--- src/rtl/seg_pkg.sv ---
// Shared constants and nibble helpers for the seven-segment scan controller.
package seg_pkg;

  localparam int NUM_DIGITS = 8;
  localparam int NIB_W      = 4;
  localparam int DATA_W     = 32;
  localparam int IDX_W      = 3;

  localparam logic [NUM_DIGITS-1:0] ANODE_OFF = 8'hFF;

  function automatic logic [NIB_W-1:0] nib_sel(input logic [DATA_W-1:0] data,
                                               input logic [IDX_W-1:0]  idx);
    logic [DATA_W-1:0] sh;
    sh = data >> {idx, 2'b00};
    return sh[NIB_W-1:0];
  endfunction

  // True when nibble idx and every nibble above it are zero.
  function automatic logic upper_zero(input logic [DATA_W-1:0] data,
                                      input logic [IDX_W-1:0]  idx);
    logic [DATA_W-1:0] sh;
    sh = data >> {idx, 2'b00};
    return (sh == {DATA_W{1'b0}});
  endfunction

endpackage

--- src/rtl/seg_prescaler.sv ---
// Free-running prescaler: counts 0..CLK_DIV-1 and flags the last count with tick.
module seg_prescaler #(
  parameter int CLK_DIV = 100000,
  parameter int CNT_W   = $clog2(CLK_DIV)
) (
  input  logic             clk,
  input  logic             resetn,
  output logic             tick,
  output logic [CNT_W-1:0] cnt
);

  logic [CNT_W-1:0] cnt_r;

  assign tick = (cnt_r == CNT_W'(CLK_DIV - 1));
  assign cnt  = cnt_r;

  // Prescaler count register, wrapping on tick.
  always_ff @(posedge clk or negedge resetn) begin
    if (!resetn) begin
      cnt_r <= {CNT_W{1'b0}};
    end else if (tick) begin
      cnt_r <= {CNT_W{1'b0}};
    end else begin
      cnt_r <= cnt_r + CNT_W'(1);
    end
  end

endmodule

--- src/rtl/seg_scan_ctrl.sv ---
// Eight-digit multiplexed seven-segment scan controller with a double-buffered,
// tear-free display value loaded over a valid/ready handshake.
module seg_scan_ctrl
  import seg_pkg::*;
#(
  parameter int CLK_DIV = 100000,
  parameter int DEAD    = 2000
) (
  input  logic        clk,
  input  logic        resetn,
  input  logic [31:0] data_in,
  input  logic        data_vld,
  output logic        data_rdy,
  input  logic        lz_en,
  output logic [3:0]  num,
  output logic [7:0]  led_en
);

  localparam int CNT_W = (CLK_DIV > 2) ? $clog2(CLK_DIV) : 1;
  localparam logic [CNT_W-1:0] DEAD_C = CNT_W'(DEAD);

  logic [CNT_W-1:0]  cnt_s;
  logic [CNT_W-1:0]  cnt_nxt_s;
  logic              tick_s;
  logic              frame_s;
  logic              accept_s;
  logic              blank_s;
  logic [IDX_W-1:0]  idx_r;
  logic [IDX_W-1:0]  idx_nxt_s;
  logic [DATA_W-1:0] shadow_r;
  logic [DATA_W-1:0] disp_r;
  logic [DATA_W-1:0] disp_nxt_s;
  logic              pending_r;
  logic              pending_nxt_s;
  logic [7:0]        led_nxt_s;
  logic [7:0]        led_en_r;
  logic [NIB_W-1:0]  num_r;

  seg_prescaler #(
    .CLK_DIV (CLK_DIV),
    .CNT_W   (CNT_W)
  ) u_prescaler (
    .clk    (clk),
    .resetn (resetn),
    .tick   (tick_s),
    .cnt    (cnt_s)
  );

  // Next-state decode; outputs are derived from next-state so they line up with the live slot.
  always_comb begin
    frame_s   = tick_s && (idx_r == IDX_W'(NUM_DIGITS - 1));
    accept_s  = data_vld && !pending_r;
    cnt_nxt_s = tick_s ? {CNT_W{1'b0}} : (cnt_s + CNT_W'(1));
    idx_nxt_s = tick_s ? (idx_r + IDX_W'(1)) : idx_r;

    if (frame_s && pending_r) begin
      disp_nxt_s = shadow_r;
    end else begin
      disp_nxt_s = disp_r;
    end

    if (accept_s) begin
      pending_nxt_s = 1'b1;
    end else if (frame_s) begin
      pending_nxt_s = 1'b0;
    end else begin
      pending_nxt_s = pending_r;
    end

    blank_s = lz_en && (idx_nxt_s != {IDX_W{1'b0}}) && upper_zero(disp_nxt_s, idx_nxt_s);

    if ((cnt_nxt_s < DEAD_C) || blank_s) begin
      led_nxt_s = ANODE_OFF;
    end else begin
      led_nxt_s = ~(8'b0000_0001 << idx_nxt_s);
    end
  end

  // Digit index, buffers, handshake state and registered outputs.
  always_ff @(posedge clk or negedge resetn) begin
    if (!resetn) begin
      idx_r     <= {IDX_W{1'b0}};
      shadow_r  <= {DATA_W{1'b0}};
      disp_r    <= {DATA_W{1'b0}};
      pending_r <= 1'b0;
      led_en_r  <= ANODE_OFF;
      num_r     <= {NIB_W{1'b0}};
    end else begin
      idx_r     <= idx_nxt_s;
      disp_r    <= disp_nxt_s;
      pending_r <= pending_nxt_s;
      if (accept_s) begin
        shadow_r <= data_in;
      end else begin
        shadow_r <= shadow_r;
      end
      led_en_r  <= led_nxt_s;
      num_r     <= nib_sel(disp_nxt_s, idx_nxt_s);
    end
  end

  assign data_rdy = ~pending_r;
  assign led_en   = led_en_r;
  assign num      = num_r;

endmodule

--- config.mk ---
export PLATFORM = ihp-sg13g2
export DESIGN_NAME = seg_scan_ctrl
export DESIGN_NICKNAME = d
export VERILOG_FILES = /design/src/rtl/seg_pkg.sv /design/src/rtl/seg_prescaler.sv /design/src/rtl/seg_scan_ctrl.sv
export SDC_FILE = /design/constraint.sdc
export NUM_CORES = 1
export LEC_CHECK = 0
export BUFFER_PORTS_ARGS = -buffer_cell sg13g2_buf_4
export CELL_PAD_IN_SITES_DETAIL_PLACEMENT = 0
export CELL_PAD_IN_SITES_GLOBAL_PLACEMENT = 1
export CORE_UTILIZATION = 53
export CTS_CLUSTER_DIAMETER = 60
export DETAILED_ROUTE_END_ITERATION = 7
export PLACE_DENSITY_LB_ADDON = 0.12
export SKIP_LAST_GASP = 1
export SYNTH_ARGS = -nofsm -noshare
export SYNTH_HDL_FRONTEND = slang
export SYNTH_HIERARCHICAL = 1
export SYNTH_SLANG_ARGS = --single-unit
--- constraint.sdc ---
create_clock -name clk -period 3.3 [get_ports clk]
set_input_delay 0.495 -clock clk [delete_from_list [all_inputs] [get_ports clk]]
set_output_delay 0.495 -clock clk [all_outputs]
set_load 0.02 [all_outputs]
==> results of run 1 <==
sequential cells by signal, summed over array words and instances, names as in the netlist:
register,count
disp_r,32
idx_r,3
led_en,8
num,4
pending_r,1
shadow_r,32
u_prescaler/cnt,17
layer usage:
layer   vias to the layer above  wire length, um  GRT usage (%)
Metal5                        -                0              0
Metal4                        0              406              0
Metal3                       76             7580           14.0
Metal2                     1663             7500           18.4
Metal1                     1906                -              -
synth_stat cells, types with 6 or more instances:
library cell  count
inv_1            25
nand2_1          21
a21o_1           11
buf_1            12
and3_1           13
nor2_1           23
buf_8             9
and2_1           13
dfrbpq_1         97
xnor2_1          14
nand3_1          15
nor4_2            6
nor4_1           14
mux2_1           58
o21ai_1          26
nor3_1            7
a22oi_1           9
a221oi_1         13
nand4_1          13
a21oi_1          15
cell families after synthesis:
logic type | synth area share, %
compound gates | 9.31
buf+inv | 6.55
mux | 11.6
simple gates | 16.8
xor+xnor | 3.05
flops | 52.6
critical path, delay by kind of cell (launching register included):
family	cells	cell delay, ns
simple gates	4	0.96
compound gates	4	0.66
xor+xnor	1	0.44
buf+inv	3	0.37
flops	1	0.24
worst max-delay path by stage:
stage                  startpoint   endpoint  slack, ns  cells past startpoint
2_1_floorplan  u_prescaler/cnt[1]  led_en[1]       1.12                     13
3_3_place_gp   u_prescaler/cnt[0]  led_en[6]       0.65                     12
3_5_place_dp   u_prescaler/cnt[1]  led_en[1]       0.53                     12
4_1_cts        u_prescaler/cnt[1]  led_en[1]       0.50                     12
5_1_grt        u_prescaler/cnt[1]  led_en[1]       0.32                     12
6_report       u_prescaler/cnt[1]  led_en[1]       0.51                     12
power by group through the flow:
stage               Sequential, W  Clock, W  Combinational, W
detailed placement        0.00163         0         0.0000573
global route              0.00161  0.000745         0.0000616
finish                    0.00161  0.000683         0.0000567
global placement          0.00162         0         0.0000561
floorplan                 0.00162         0         0.0000151
CTS                       0.00161  0.000699         0.0000575
area by class of cell:
type | instances | area [um^2]
Clock buffer | 17 | 392
Inverter | 27 | 165
Timing Repair Buffer | 96 | 1050
Clock inverter | 15 | 81.6
Fill cell | 830 | 6580
Sequential cell | 97 | 4750
Multi-Input combinational cell | 304 | 3690
through the flow:
stage / instance area, um^2 / util (%)
global route: 10100 / 60.6
floorplan: 9040 / -
finish: 10100 / 60.6
detailed placement: 9660 / 57.8
CTS: 10100 / 60.6
global placement: 9660 / 57.8
==> summary.md, run 1 <==
| Metric | Value |
|---|---|
| Hold violation count in the final report | `0` |
| Cell Chain, Critical Path | `and4_1 > nand2_1 > nor4_2 > xnor2_1 > inv_8 > buf_2 > buf_1 > a221oi_1 > a22oi_1 > a221oi_1 > and4_1 > a21oi_2` |
| Logic pwr share | `2.4%` |
| Max-Cap Viols | `0` |
| Post-route non-filler standard cell count | `556` |
| Worst R2R Setup Slack | `0.51 ns` |
| Reg-to-Reg End | `led_en[1]` |
| CTS H-tree lvls | `4` |
| Tapcells | `0` |
| Status | `finished with violations` |
| Sequential area share after synthesis | `52.6%` |
| DRT Wirelength | `15500 um` |
| Worst slew margin | `81.3%` |
| Share of layout cells above drive strength 1 | `15.5%` |
| Die ar. | `0.0274 mm^2` |
| Hold EP | `disp_r[28]` |
| Leading cell type in the layout, fill and taps excluded | `dfrbpq_1` |
| Syn Std Cell Area | `0.00904 mm^2` |
| Synth area leaders | `dfrbpq_1 53%, mux2_1 12%, o21ai_1 2.6%` |
| Min Hold Slack | `0.303 ns` |
| Reg-to-reg startpoint | `u_prescaler/cnt[1]` |
| Total grt overflow | `0` |
| Crit. End Element | `flop` |
| Vias in the first global route | `3845` |
| Post-synth cell types | `38` |
| RSZ-0062 raised after global routing | `false` |
| Most frequent cells in the layout | `97 x dfrbpq_1, 58 x mux2_1, 49 x buf_4, 44 x buf_1, 40 x inv_1` |
| # clock sinks | `97` |
| DRC | `0` |
| Final min period | `2.79 ns` |
| Number of post-CTS setup repair buffers | `0` |
| Primary FF master, synth | `dfrbpq_1` |
| Pin count of the biggest net entering global routing | `17` |
| Crit-path max FO | `8` |
| DR vias | `3645` |
| Worst hold start | `shadow_r[28]` |
| First-pass detailed-route iteration total | `4` |
| Worst setup margin | `0.513 ns` |
| N_diodes | `0` |
| Io pins | `49` |
| Die width | `166 um` |
| Slew @ Worst Pin | `0.468 ns` |
| Worst path slowest cell | `xnor2_1` |
| Switching pwr | `0.000336 W` |
| Fin crit share | `84.5%` |
| Crit path launch type | `flop` |
| Average wire per standard cell | `27.9 um` |
| Initial antenna violation count | `0` |
| Latest clock arrival within the worst-skew pair | `0.34 ns` |
| #FFs+latches synth | `97` |
| Switching Share | `14.3%` |
| Data required time of the worst path | `3.52 ns` |
| Row cnt | `34` |
| Num CTS Buffers | `17` |
| Pwr dens | `232 mW/mm^2` |
| Max Clk Rate | `0.359 GHz` |
| 1st-iter DRT viols | `225` |
| Clock power share | `29.1%` |
| Worst hold path type | `flop to flop` |
| Crit Path Category | `flop to flop` |
| Placed cell count | `524` |
| Top cell type's share of synthesized area | `52.6%` |
| Register share of total power | `68.5%` |
| RePlAce Congestion | `0.492` |
| Final setup fails | `0` |
| Die Y | `166 um` |
| Post-cts sizing count | `0` |
| Core area | `0.0167 mm^2` |
| Hold_buf cts | `0` |
| Initial Utilization | `54.0%` |
| Hold path depth | `2` |
| Mapped Nets | `492` |
| Tot Pwr | `0.00235 W` |
| Detailed placement HPWL | `12000 um` |
| Internal power | `0.00201 W` |
| GRT Resource Usage Total | `8.00%` |
| ANT nets after route | `0` |
| Pre-CTS setup slack | `0.526 ns` |
| Max-fanout violation count | `1` |
| P&R area growth vs syn | `12.2%` |
| CTS Buffer Depth | `2` |
| Setup Skew | `0.0120 ns` |
| VDD IR max | `3.44 mV` |
| Synth Warn # | `4` |
| Setup Total Neg Slack | `0 ns` |
| Synthesized area per cell | `19.8 um^2` |
| Gate Count Post-Synth | `456` |
| CTS root buf | `buf_4` |
| Fin nets | `579` |
| Leakage power | `477 nW` |
| Failing checks | `fanout limit` |
| Post-synth top area cell | `dfrbpq_1` |
| Slowest Stage Delay on Critical Path | `0.44 ns` |
| Register-to-Register Path Depth | `12` |
| Pins over their slew limit | `0` |
| TritonCTS clock tree | `done` |
| Number of vias per cell | `6.56` |
| Port bufs | `48` |
| First-pass GRT wire length | `24800 um` |
| Clk pin slew, worst setup/hold paths | `0.04 ns` |
| CP arrival | `3.00 ns` |
No activity file was read; power rests on OpenSTA's default activity.
==> run 2: changes to the inputs <==
--- a/config.mk
+++ b/config.mk
@@ -5,10 +5,11 @@
 export SDC_FILE = /design/constraint.sdc
 export NUM_CORES = 1
 export LEC_CHECK = 0
+export ABC_AREA = 1
 export BUFFER_PORTS_ARGS = -buffer_cell sg13g2_buf_4
 export CELL_PAD_IN_SITES_DETAIL_PLACEMENT = 0
 export CELL_PAD_IN_SITES_GLOBAL_PLACEMENT = 1
-export CORE_UTILIZATION = 53
+export CORE_UTILIZATION = 47
 export CTS_CLUSTER_DIAMETER = 60
 export DETAILED_ROUTE_END_ITERATION = 7
 export PLACE_DENSITY_LB_ADDON = 0.12
==> constraint.sdc (replaced) <==
create_clock -name clk -period 2.6 [get_ports clk]
set_input_delay 0.39 -clock clk [delete_from_list [all_inputs] [get_ports clk]]
set_output_delay 0.39 -clock clk [all_outputs]
set_load 0.02 [all_outputs]
==> run 2 against run 1 <==
Highest routed layer unchanged. Count of clock-buffer cells in the layout unchanged. Sequential cell count unchanged. Power up 23%. Global-route usage down 0.56 points. The run still ends with fanout limit unresolved.
==> summary.md, run 2 <==
| Metric | Value |
|---|---|
| Primary FF master, synth | `dfrbpq_1` |
| Register-to-Register Path Depth | `23` |
| VDD IR max | `8.37 mV` |
| Final min period | `2.31 ns` |
| CTS H-tree lvls | `4` |
| Worst hold path type | `input port to flop` |
| #FFs+latches synth | `97` |
| Average wire per standard cell | `22.5 um` |
| Die Y | `170 um` |
| CTS Buffer Depth | `2` |
| Clock power share | `30.4%` |
| P&R area growth vs syn | `16.4%` |
| DR vias | `3737` |
| Fin util | `55.9%` |
| Num CTS Buffers | `17` |
| Final setup fails | `0` |
| Io pins | `49` |
| CTS root buf | `buf_4` |
| Initial Utilization | `48.0%` |
| First-pass detailed-route iteration total | `4` |
| Number of fill cells in the layout | `999` |
| Max-fanout violation count | `1` |
| Leading cell type in the layout, fill and taps excluded | `dfrbpq_1` |
| Hold path depth | `3` |
| Share of layout cells above drive strength 1 | `13.7%` |
| DRT Wirelength | `15000 um` |
| Status | `finished with violations` |
| Fin crit share | `89.0%` |
| Slew @ Worst Pin | `0.292 ns` |
| Crit path launch type | `flop` |
| Register share of total power | `67.8%` |
| Core area | `0.0178 mm^2` |
| First-pass GRT wire length | `24700 um` |
| N_diodes | `0` |
| Total grt overflow | `0` |
| Setup Total Neg Slack | `0 ns` |
| TritonCTS clock tree | `done` |
| Most frequent cell after synthesis | `dfrbpq_1` |
| Fin nets | `689` |
| Worst setup margin | `0.286 ns` |
| Wire length on Metal3 | `6710 um` |
| Pin count of the biggest net entering global routing | `17` |
| # clock sinks | `97` |
| Die width | `170 um` |
| Post-synth top area cell | `dfrbpq_1` |
| Internal power | `0.00246 W` |
| Leakage power | `539 nW` |
| Worst slew margin | `88.4%` |
| Synth Warn # | `4` |
| Failing checks | `fanout limit` |
| Crit-path max FO | `8` |
| WL Metal4 | `182 um` |
| Pins over their slew limit | `0` |
| Switching Share | `14.5%` |
| Row cnt | `35` |
| 1st-iter DRT viols | `189` |
| CP arrival | `2.53 ns` |
| Syn Std Cell Area | `0.00854 mm^2` |
| Crit Path Category | `flop to flop` |
| Top cells by count, synth | `97 x dfrbpq_1, 92 x nand2_1, 72 x nand3_1, 68 x inv_1, 62 x nor2_1` |
| GRT Resource Usage Total | `7.44%` |
| DRC | `0` |
| Logic pwr share | `1.9%` |
| Gate Count Post-Synth | `552` |
| Pre-CTS setup slack | `0.195 ns` |
| Initial antenna violation count | `0` |
| Number of vias per cell | `5.61` |
| Post-synth cell types | `25` |
| Hold_buf cts | `0` |
| ANT nets after route | `0` |
| Vias in the first global route | `4052` |
| Switching pwr | `0.000419 W` |
| Top cell type's share of synthesized area | `55.6%` |
| Hold violation count in the final report | `0` |
| Port bufs | `48` |
| Detailed placement HPWL | `11800 um` |
| Pwr dens | `290 mW/mm^2` |
| Sequential area share after synthesis | `55.6%` |
| Max-Cap Viols | `0` |
| Synthesized area per cell | `15.5 um^2` |
| Data required time of the worst path | `2.82 ns` |
| Most frequent cells in the layout | `96 x dfrbpq_1, 92 x nand2_1, 82 x inv_1, 72 x nand3_1, 61 x nor2_1` |
| Tapcells | `0` |
| Clk pin slew, worst setup/hold paths | `0.04 ns` |
| RePlAce Congestion | `0.483` |
| Max Clk Rate | `0.432 GHz` |
| Latest clock arrival within the worst-skew pair | `0.34 ns` |
| Synth area leaders | `dfrbpq_1 56%, nand2_1 7.8%, nand3_1 7.6%` |
| Setup Skew | `0.00706 ns` |
| RSZ-0062 raised after global routing | `false` |
| Die ar. | `0.0288 mm^2` |
| Mapped Nets | `588` |
| Crit. End Element | `flop` |
| Tot Pwr | `0.00288 W` |
| WL Metal2 | `8090 um` |
==> run 2: changes by cell type after synthesis, moves of 12 or more <==
cell,previous run,this run
nand3_1,15,72
a21oi_1,15,35
inv_1,25,68
nand2b_1,5,23
a221oi_1,13,0
nor2b_1,2,14
mux2_1,58,9
nand2_1,21,92
nor2_1,23,62
and3_1,13,1
o21ai_1,26,12
nor4_1,14,0
==> run 2: final timing paths <==
path	from	end	slack, ns
setup / recovery	u_prescaler/cnt[13]	led_en[7]	0.29
hold / removal	data_in[1]	shadow_r[1]	0.23
setup reg to reg	u_prescaler/cnt[13]	led_en[7]	0.29
hold reg to reg	shadow_r[21]	shadow_r[21]	0.29
max in group asynchronous	resetn	u_prescaler/cnt[1]	1.58
min in group asynchronous	resetn	shadow_r[30]	0.25
==> run 2: power groups by stage <==
stage | logic (W) | registers [W] | clock network, W
after floorplan | 0.00000105 | 0.00198 | 0
after global placement | 0.0000534 | 0.00198 | 0
after detailed placement | 0.0000544 | 0.00198 | 0
after CTS | 0.0000546 | 0.00195 | 0.000899
after global routing | 0.0000583 | 0.00195 | 0.000959
final | 0.0000534 | 0.00195 | 0.000876
==> run 2: cell families (layout without fill, tap and decap cells) <==
logic type,after synthesis,after routing,synth area share (%)
AO/OA/AOI/OAI,47,47,4.99
XOR/XNOR,7,7,1.19
buffers and inverters,88,202,6.46
flip-flops,97,97,55.6
multiplexers,9,9,1.91
AND/OR/NAND/NOR,304,304,29.8
==> run 2: per-layer routing <==
layer | part of all wire (%) | GRT usage [%] | vias up
Metal2 | 54 | 18.7 | 1648
Metal1 | - | - | 2057
Metal5 | 0 | 0 | -
Metal4 | 1.2 | 0 | 0
Metal3 | 45 | 11.8 | 32
==> run 2: layout make-up <==
class	instances	area, um^2	area share, %
clock buffers	17	392	3.94
clock inverters	15	81.6	0.821
inverters	70	386	3.89
multi-input cells	367	3240	32.6
flip-flops and latches	97	4750	47.8
repair buffers	100	1090	11.0
==> run 2: what timing repair did <==
action                                  in CTS  in global routing
gates resized for setup                      0                  8
setup buffers                                0                  2
endpoints found under the setup margin       0                  8
==> run 2: worst max-delay path, stage by stage (launching register included) <==
cell,delay (ns)
dfrbpq_1,0.20
inv_1,0.08
nand4_1,0.12
nor2_1,0.07
nand3_1,0.17
inv_2,0.06
nand2_2,0.08
nor3_2,0.11
nand2_1,0.10
buf_2,0.12
buf_2,0.12
buf_1,0.10
nand2_1,0.04
o21ai_1,0.07
nand2_1,0.05
nand3_1,0.10
nor2_1,0.07
a21oi_1,0.05
nor2_1,0.08
nand2_1,0.06
nor2_1,0.06
nand2_1,0.11
nand3_1,0.11
nor2b_1,0.05
==> run 2: per-stage QoR <==
| step | area (um^2) | hold WS (ns) | cells |
|---|---|---|---|
| finish | 9940 | 0.227 | 666 |
| global route | 9940 | 0.200 | 666 |
| CTS | 9910 | 0.209 | 664 |
| detailed placement | 9440 | 0.288 | 632 |
| global placement | 9440 | 0.282 | 632 |
| floorplan | 8540 | 0.268 | 552 |
==> run 3: changes to the inputs <==
==> constraint.sdc (replaced) <==
create_clock -name clk -period 2.6 [get_ports clk]
set_input_delay 0.13 -clock clk [delete_from_list [all_inputs] [get_ports clk]]
set_output_delay 0.13 -clock clk [all_outputs]
set_load 0.02 [all_outputs]
==> run 3 against run 2 <==
Via count grew 2.2%. Combinational power increased by 59%. First-iteration DRC count is 18% lower. Critical endpoint is now led_en[5]. Power up 0.87%. Register-to-register slack improved by 0.03 ns. Largest cell class unchanged. Count of clock-buffer cells in the layout did not move. The flow still finishes with violations (fanout limit). Core utilization grew 3.4 points. Clock power is 0.7% lower.
==> summary.md, run 3 (synthesis gave the netlist of run 2 again) <==
| Metric | Value |
|---|---|
| Final min period | `2.28 ns` |
| TritonCTS clock tree | `done` |
| First-pass GRT wire length | `24700 um` |
| Vias in the first global route | `3937` |
| Failing checks | `fanout limit` |
| Total grt overflow | `0` |
| Leakage power | `510 nW` |
| 1st-iter DRT viols | `155` |
| Die ar. | `0.0288 mm^2` |
| CTS H-tree lvls | `4` |
| Register-to-Register Path Depth | `22` |
| Port bufs | `48` |
| DRC | `0` |
| ANT nets after route | `0` |
| First-pass detailed-route iteration total | `4` |
| Latest clock arrival within the worst-skew pair | `0.35 ns` |
| Average wire per standard cell | `21.4 um` |
| Num CTS Buffers | `17` |
| Share of layout cells above drive strength 1 | `13.8%` |
| Pwr dens | `276 mW/mm^2` |
| Max-fanout violation count | `1` |
| Wire length on Metal3 | `6530 um` |
| Reg-to-reg startpoint | `u_prescaler/cnt[0]` |
| CTS Buffer Depth | `2` |
| Die width | `170 um` |
| Crit-path max FO | `6` |
| Min Hold Slack | `0.291 ns` |
| Clk pin slew, worst setup/hold paths | `0.04 ns` |
| Setup Total Neg Slack | `0 ns` |
| Hold violation count in the final report | `0` |
| CTS root buf | `buf_4` |
| Worst hold path type | `flop to flop` |
| DRT Wirelength | `15100 um` |
| Most frequent cells in the layout | `94 x dfrbpq_1, 89 x nand2_1, 81 x inv_1, 72 x nand3_1, 62 x nor2_1` |
| Io pins | `49` |
| DR vias | `3818` |
| Data required time of the worst path | `2.83 ns` |
| Max layer used | `Metal4` |
| Pins over their slew limit | `0` |
| # clock sinks | `97` |
| WL Metal2 | `8230 um` |
| Row cnt | `35` |
| Fin nets | `727` |
| Number of vias per cell | `5.42` |
| Detailed placement HPWL | `11400 um` |
| Pin count of the biggest net entering global routing | `17` |
| CP startpoint | `u_prescaler/cnt[0]` |
| Pre-CTS setup slack | `0.192 ns` |
| N_diodes | `0` |
| Reg-to-Reg End | `led_en[5]` |
| RePlAce Congestion | `0.472` |
| Status | `finished with violations` |
| Core area | `0.0178 mm^2` |
| VDD IR max | `4.91 mV` |
| RSZ-0062 raised after global routing | `false` |
| Tapcells | `0` |
| Slew @ Worst Pin | `0.263 ns` |
| Max Clk Rate | `0.438 GHz` |
| Worst setup margin | `0.315 ns` |
| Fin crit share | `87.9%` |
| Leading cell type in the layout, fill and taps excluded | `dfrbpq_1` |
| Worst R2R Setup Slack | `0.32 ns` |
| Design area | `0.0106 mm^2` |
| Max-Cap Viols | `0` |
| Worst setup endpoint | `led_en[5]` |
| Initial antenna violation count | `0` |
| Final setup fails | `0` |
| P&R area growth vs syn | `23.6%` |
| Setup Skew | `0.0102 ns` |
| CP arrival | `2.51 ns` |
| Crit. End Element | `flop` |
| Initial Utilization | `48.0%` |
| GRT Resource Usage Total | `7.45%` |
| WL Metal4 | `312 um` |
| Die Y | `170 um` |
| Worst slew margin | `89.5%` |
| Crit path launch type | `flop` |
| Crit Path Category | `flop to flop` |
| Area post-placement | `0.00942 mm^2` |
[run 3: cell count changes in the layout (fill, tap and decap cells not counted), sizes merged]
cell | previous run | this run
dlygate4sd3 | 0 | 34
buf | 117 | 121
[run 3: worst min-delay path by stage]
stage | start | end | slack [ns] | depth (start not counted)
after global placement | u_prescaler/cnt[1] | u_prescaler/cnt[1] | 0.28 | 1
after CTS | shadow_r[27] | shadow_r[27] | 0.30 | 2
after floorplan | resetn | disp_r[0] | 0.23 | 0
after global routing | data_in[7] | shadow_r[7] | 0.30 | 4
after detailed placement | shadow_r[27] | shadow_r[27] | 0.29 | 2
final | shadow_r[27] | shadow_r[27] | 0.29 | 2
[run 3: report_power, final]
group | switching, W | internal (W)
registers | 0 | 0.00195
clock network | 0.000387 | 0.000482
logic | 0.0000292 | 0.0000555
[run 3: per-stage QoR]
| step | power, W | util [%] | instances |
|---|---|---|---|
| final | 0.00291 | 59.4 | 704 |
| after global routing | 0.00299 | 59.4 | 704 |
| after CTS | 0.00292 | 58.8 | 695 |
| after detailed placement | 0.00203 | 53.0 | 629 |
| after global placement | 0.00203 | 53.0 | 629 |
| after floorplan | 0.00198 | - | 552 |
[run 3: final cells by class]
cell class	count	area, um^2
Sequential cell	97	4760
Clock buffer	17	392
Fill cell	986	7220
Multi-Input combinational cell	367	3250
Inverter	70	388
Clock inverter	15	81.6
Timing Repair Buffer	138	1690
[run 3: layer usage]
metal | vias to the layer above | GRT usage [%]
Metal1 | 2124 | -
Metal2 | 1651 | 19.1
Metal3 | 43 | 11.6
Metal4 | 0 | 0
Metal5 | - | 0
[run 3: worst max-delay path, cell delays in order, from the launching register on]
cell,delay (ns)
dfrbpq_1,0.23
nand2_2,0.10
nor3_2,0.11
nand3_1,0.17
inv_1,0.09
nand2_2,0.08
nor3_2,0.16
buf_2,0.13
buf_2,0.11
buf_2,0.10
nand3_1,0.11
nand2_1,0.09
nand2_1,0.06
nor2_1,0.07
nor2_1,0.04
a21oi_1,0.08
nand2_1,0.06
nor2_1,0.06
nand3_1,0.07
nand2_1,0.05
nand2_2,0.07
nand3_1,0.09
nor2b_1,0.05
[run 3: what timing repair did]
| action | in CTS | in global routing |
|---|---|---|
| setup endpoints to repair | 0 | 8 |
| setup buffers | 0 | 9 |
| gates resized for setup | 0 | 15 |
| hold buffers | 34 | 0 |
| endpoints found under the hold margin | 37 | 0 |
